[src/rtl/relay_station_n.sv]
// relay_station_n: registered valid/ready relay buffer of DEPTH entries.
// Define RELAY_STATION_N_LEVEL_EN to add the registered occupancy port 'level'.
module relay_station_n #(
   parameter int DATA_WIDTH   = 8,
   parameter int DEPTH        = 2,
   parameter int AFULL_THRESH = DEPTH - 1
) (
   input  logic                  clk,
   input  logic                  rst,
   input  logic                  flush,
   output logic                  ready_s,
   input  logic                  valid_s,
   input  logic [DATA_WIDTH-1:0] data_s,
   input  logic                  ready_m,
   output logic                  valid_m,
   output logic [DATA_WIDTH-1:0] data_m,
   output logic                  afull_s
`ifdef RELAY_STATION_N_LEVEL_EN
   ,
   output logic [$clog2(DEPTH+1)-1:0] level
`endif
);

   localparam int CW = $clog2(DEPTH + 1);
   localparam int PW = (DEPTH > 2) ? $clog2(DEPTH) : 1;

   localparam logic [CW-1:0] C_FULL  = CW'(DEPTH);
   localparam logic [CW-1:0] C_AFULL = CW'(AFULL_THRESH);
   localparam logic [PW-1:0] P_LAST  = PW'(DEPTH - 1);

   logic [DATA_WIDTH-1:0] r_mem [DEPTH];

   logic [CW-1:0] r_count;
   logic [PW-1:0] r_wr_ptr;
   logic [PW-1:0] r_rd_ptr;
   logic          r_ready_s;
   logic          r_valid_m;
   logic          r_afull_s;

   logic          w_wr;
   logic          w_rd;
   logic [CW-1:0] w_count_nxt;
   logic [PW-1:0] w_wr_ptr_inc;
   logic [PW-1:0] w_rd_ptr_inc;

   assign w_wr = valid_s & r_ready_s;
   assign w_rd = r_valid_m & ready_m;

   // Occupancy after this cycle's handshakes; drives all registered flags.
   always_comb begin
      w_count_nxt = r_count + CW'(w_wr) - CW'(w_rd);
   end

   // Pointer increments wrap at DEPTH-1 so non-power-of-two depths work.
   always_comb begin
      w_wr_ptr_inc = (r_wr_ptr == P_LAST) ? '0 : r_wr_ptr + 1'b1;
      w_rd_ptr_inc = (r_rd_ptr == P_LAST) ? '0 : r_rd_ptr + 1'b1;
   end

   // Control state: count, pointers and registered handshake flags.
   always_ff @(posedge clk or posedge rst) begin
      if (rst) begin
         r_count   <= '0;
         r_wr_ptr  <= '0;
         r_rd_ptr  <= '0;
         r_ready_s <= 1'b1;
         r_valid_m <= 1'b0;
         r_afull_s <= 1'b0;
      end else if (flush) begin
         r_count   <= '0;
         r_wr_ptr  <= '0;
         r_rd_ptr  <= '0;
         r_ready_s <= 1'b1;
         r_valid_m <= 1'b0;
         r_afull_s <= 1'b0;
      end else begin
         r_count   <= w_count_nxt;
         if (w_wr) begin
            r_wr_ptr <= w_wr_ptr_inc;
         end
         if (w_rd) begin
            r_rd_ptr <= w_rd_ptr_inc;
         end
         r_ready_s <= (w_count_nxt != C_FULL);
         r_valid_m <= (w_count_nxt != '0);
         r_afull_s <= (w_count_nxt >= C_AFULL);
      end
   end

   // Payload storage is never reset; only accepted, non-flushed words land.
   always_ff @(posedge clk) begin
      if (w_wr && !flush && !rst) begin
         r_mem[r_wr_ptr] <= data_s;
      end
   end

   assign ready_s = r_ready_s;
   assign valid_m = r_valid_m;
   assign afull_s = r_afull_s;
   assign data_m  = r_mem[r_rd_ptr];

`ifdef RELAY_STATION_N_LEVEL_EN
   assign level = r_count;
`endif

endmodule

[config.mk]
export PLATFORM = asap7
export DESIGN_NAME = relay_station_n
export DESIGN_NICKNAME = d
export VERILOG_FILES = /design/src/rtl/relay_station_n.sv
export SDC_FILE = /design/constraint.sdc
export NUM_CORES = 1
export LEC_CHECK = 0
export ABC_AREA = 1
export BUFFER_PORTS_ARGS = -buffer_cell BUFx2_ASAP7_75t_R
export CAP_MARGIN = 0
export CORE_AREA = 1 1 6.8 7
export CORNER = BC
export DETAILED_ROUTE_END_ITERATION = 8
export DIE_AREA = 0 0 7.8 8
export PLACE_DENSITY = 0.78
export SYNTH_ARGS = -nofsm -noshare
export SYNTH_HDL_FRONTEND = slang
export SYNTH_SLANG_ARGS = --single-unit
[constraint.sdc]
# times in ps, capacitances in fF
create_clock -name clk -period 217 [get_ports clk]
set_input_delay 43.4 -clock clk [delete_from_list [all_inputs] [get_ports clk]]
set_output_delay 43.4 -clock clk [all_outputs]
set_load 1 [all_outputs]
== Yosys cells after proc, flatten, opt, wreduce, memory -nomap -nowiden ==
Memories as Yosys holds them, arrays and structs flattened.
Index checks and enable logic that the tools add are counted.

* Bits in writable memories: 16
* Word-level logic and storage cells: 34
* Output and inout port bits: 11
* Input bits: 13
* Bits in latches: 0
* Memories: 1
* Flip-flop bits (word level): 7
* Bits in read-only memories: 0

{| class="wikitable"
|+ Memory list
! name !! words !! width !! rd ports !! clocked after Yosys merged registers in !! write ports !! RTL line !! RTL
|-
| r_mem || 2 || 8 || 1 || 0 || 1 || 31 || <nowiki>logic [DATA_WIDTH-1:0] r_mem [DEPTH];</nowiki>
|}

* $lt $le $gt $ge: 1
* Shift operators: 0
* Muxes and demuxes: 12
* $mul: 0
* Reduce and logical (&&, ||, !) cells: 7
* Add/sub/neg operators: 4
* Bitwise logic cells: 2
* Equality and inequality tests: 1
* Divide/modulo/power cells: 0

{| class="wikitable"
|+ Operators by type and width
! kind !! count
|-
| $mux 1 || 11
|-
| $reduce_bool 2->1 || 3
|-
| $add 1x1->1 const B || 2
|-
| $add 2x1->2 || 1
|-
| $and 1x1->1 || 2
|-
| $ge 2x1->1 const B || 1
|-
| $logic_and 1x1->1 || 2
|-
| $logic_not 1->1 || 2
|-
| $mux 2 || 1
|-
| $ne 2x2->1 const B || 1
|-
| $sub 2x1->2 || 1
|}

== Longest topological paths before layout ==
* Depth in word-level cells: 5
* Depth in mapped cells: 8

== Least setup slack after synthesis ==
Ideal clock, no wire load.

* Path kind: reg-to-reg
* Start: register r_ready_s (netlist: ready_s)
* End: memory r_mem[0][5]
* Arrival time: 146.5 ps
* Required time: 202.5 ps
* Period minus slack after synthesis: 161.0 ps
* Slack: 56.0 ps
* Cell stages (with the launch flop): 9
* Path through: DFFASRHQNx1 > INVx4 > NAND2x2 > NOR2x2 > AND3x2 > BUFx6f > BUFx12f > NAND2x2 > OAI21x1

* Longest elaborated chain between the ends: 5

{| class="wikitable"
|+ RTL lines
! element !! RTL line !! RTL
|-
| from (decl) || 36 || <nowiki>logic r_ready_s;</nowiki>
|-
| from (signal assigned) || 84 || <nowiki>r_ready_s <= (w_count_nxt != C_FULL);</nowiki>
|-
| $and 1x1->1 || 46 || <nowiki>assign w_wr = valid_s & r_ready_s;</nowiki>
|-
| $logic_and 1x1->1 (2 in series) || 92 || <nowiki>if (w_wr && !flush && !rst) begin</nowiki>
|-
| $mux 1 || 92 ||
|-
| $mux 1 (not written as such) || 93 || <nowiki>r_mem[r_wr_ptr] <= data_s;</nowiki>
|-
| to (decl) || 31 ||
|}

No other way between the ends.

== Worst setup path in the final report ==
* Start: register r_rd_ptr
* End: output port data_m[3]

* Longest elaborated chain between the ends: 1

{| class="wikitable"
|+ RTL lines
! element !! RTL line !! RTL
|-
| from (decl) || 35 || <nowiki>logic [PW-1:0] r_rd_ptr;</nowiki>
|-
| from (signal assigned) || 82 || <nowiki>r_rd_ptr <= w_rd_ptr_inc;</nowiki>
|-
| $mem_v2 2x8 || n/a ||
|-
| to (decl) || 16 || <nowiki>output logic [DATA_WIDTH-1:0] data_m,</nowiki>
|}

No other way between the ends.

==> results.cfg <==
[status]
status = complete, no violations

[critical_path]
cpMaxStageDelayCell = DFFASRHQNx1
path_class = register to output pin
r2r_slack_ps = 37
path_buf_inv = 2
critPathTopFamily = flip-flops
crit_arrival_ps = 146
r2r_cells = 6
max_stage_delay_ps = 47
r2r_start = ready_s$_DFF_PP1_
crit_chain = BUFx3, NOR2x1, AO21x1, BUFx2
worstPathRequired_ps = 174
cp-start-kind = register
worstPathMaxFanout = 10
r2r_end = r_mem[0][4]$_DFFE_PP_
cp-end-kind = output pin

[sta]
grt_setup_unrepaired = no
tns_ps = 0
drv_slew = 0
setup_violations = 0
fin_crit_sh_pct = 87.3
hold_viol = 0
tightest_slew_ps = 77.9
clock.fmax_mhz = 5280
slew_headroom_pct = 75.7
fin_crit_ps = 189
finClkSkew_ps = 2.14

[synth]
synth_seq_cells = 22
synth_top_area_cell = DFFHQNx1
synthCells = 128
synth_warnings = 1
synth_top_area_share_pct = 26.5
synthesis.area_um2 = 17.6
ys_types = 22
yosysSeqAreaShare_pct = 39.4
avgSynthCellArea_um2 = 0.138
synthTopCellsByArea = DFFHQNx1 26%, OAI21x1 13%, DFFASRHQNx1 13%

[global_route]
grt_start_max_net_pins = 17
grt_usage_pct = 5.04
grt_pass1_vias = 1073
grt_pass1_wl_um = 406
overflow = 0

[layout]
final_cell_area_um2 = 20.2
nets = 169
area_delta_synth_final_pct = 14.5
drive_gt1_share_pct = 30.3
num_antenna_cells = 0

[die]
ioPinCount = 24
die_w_um = 7.80
start_util_pct = 54.3
coreArea_um2 = 32.5
num_rows = 21
die_area_um2 = 62.4
die_h_um = 8

[routing]
drtIter0Drc = 17
drc = 0
drt-total-wl_um = 233
ant_nets = 0
via_per_inst = 5.22
vias = 1029
first_pass_iters = 2
routedWlPerCell_um = 1.18

[cts]
path_clk_slew_ps = 29
cts_buffers = 3
cts_buffer_depth = 2
cts_resized = 0
cts_hold_buffers = 0
cts_root_buf = BUFx2
cts_tree = built
clkSinkCount = 22
clk_latency_ps = 35
cts_setup_buffers = 0
htreeDepth = 1

[pwr]
power_density_nw_per_um2 = 33700
max-vdd-ir-drop_mv = 13.8
leakage_nw = 10.8

[hold_path]
hold_class = input port to asynchronous set/reset pin

[placement]
post_dp_cell_area_um2 = 19.9
dp_hpwl_um = 193
gp_congestion = 0.481
io_buffers = 23

[run]
drv_cap = 0
-- placed cells by master (no fill, tap or decap), types with 4 or more instances in the layout --
cell type	instances
AO21x1	10
AOI21x1	4
BUFx2	26
DFFASRHQNx1	6
DFFHQNx1	16
INVx1	15
NAND2x1	15
NAND2x2	8
NOR2x1	12
OAI21x1	20
TIEHIx1	6
-- worst max-delay path by stage --
stage	end	slack [ps]	start	cells past startpoint
6_report	data_m[3]	28	r_rd_ptr$_DFFE_PP0P_	4
5_1_grt	data_m[4]	22	r_rd_ptr$_DFFE_PP0P_	4
4_1_cts	data_m[1]	27	r_rd_ptr$_DFFE_PP0P_	4
3_5_place_dp	r_mem[0][2]$_DFFE_PP_	46	ready_s$_DFF_PP1_	6
3_3_place_gp	r_mem[0][4]$_DFFE_PP_	46	ready_s$_DFF_PP1_	6
2_1_floorplan	r_mem[0][5]$_DFFE_PP_	56	ready_s$_DFF_PP1_	8
-- per-stage QoR --
step                      cells  power, mW  hold slack [ps]  util (%)  setup slack, ps
after detailed placement    193      0.620             35.0      61.2             45.6
after CTS                   197      0.687             13.9      62.1             26.6
final                       197      0.680             13.7      62.1             27.6
after global routing        197      0.707             13.7      62.1             22.1
after global placement      193      0.615             34.7      61.2             46.4
after floorplan             133      0.555             34.0         -             56.0
-- cells by family (layout without fill, tap and decap cells) --
family | Yosys count | count (layout) | share of synthesized area (%)
buffers and inverters | 26 | 48 | 11.8
XOR/XNOR | 2 | 2 | 1.99
flip-flops | 22 | 22 | 39.4
other | 1 | 6 | 0.248
AO/OA/AOI/OAI | 35 | 35 | 21.4
AND/OR/NAND/NOR | 42 | 42 | 25.2
-- cell type report --
class                   instances  area (µm²)
clock inverters                 1      0.0729
flip-flops and latches         22        6.94
inverters                      19        1.04
well taps                      42        1.22
tie cells                       6       0.262
clock buffers                   3       0.219
multi-input cells              79        8.56
fillers                       199        12.3
repair buffers                 25        1.85
-- sequential cells by signal, indices dropped and copies added (netlist names) --
register,cells
afull_s,1
r_count,2
r_mem,16
r_rd_ptr,1
r_wr_ptr,1
ready_s,1
-- Yosys cell counts --
| master | n |
|---|---|
| AND2x2 | 1 |
| AND3x2 | 2 |
| AO21x1 | 10 |
| AOI21x1 | 4 |
| BUFx12f | 2 |
| BUFx2 | 3 |
| BUFx6f | 2 |
| DFFASRHQNx1 | 6 |
| DFFHQNx1 | 16 |
| INVx1 | 15 |
| INVx2 | 1 |
| INVx4 | 2 |
| INVx8 | 1 |
| NAND2x1 | 15 |
| NAND2x2 | 8 |
| NAND3x1 | 2 |
| NOR2x1 | 12 |
| NOR2x2 | 2 |
| OA21x2 | 1 |
| OAI21x1 | 20 |
| TIEHIx1 | 1 |
| XOR2x1 | 2 |
-- per-layer routing --
metal	vias up	track usage, %	routed length [µm]
M1	440	-	-
M2	535	10.2	90
M5	0	2.58	14
M6	0	0	0
M3	37	9.80	108
M4	17	2.24	20
M7	-	0	0
-- where the power goes --
group	total [mW]	switching (mW)	internal, mW
Sequential	0.326	0.0595	0.267
Clock	0.0714	0.0498	0.0216
Combinational	0.283	0.148	0.135
Total	0.680	0.257	0.423
Power figures use the tool's default switching activity.
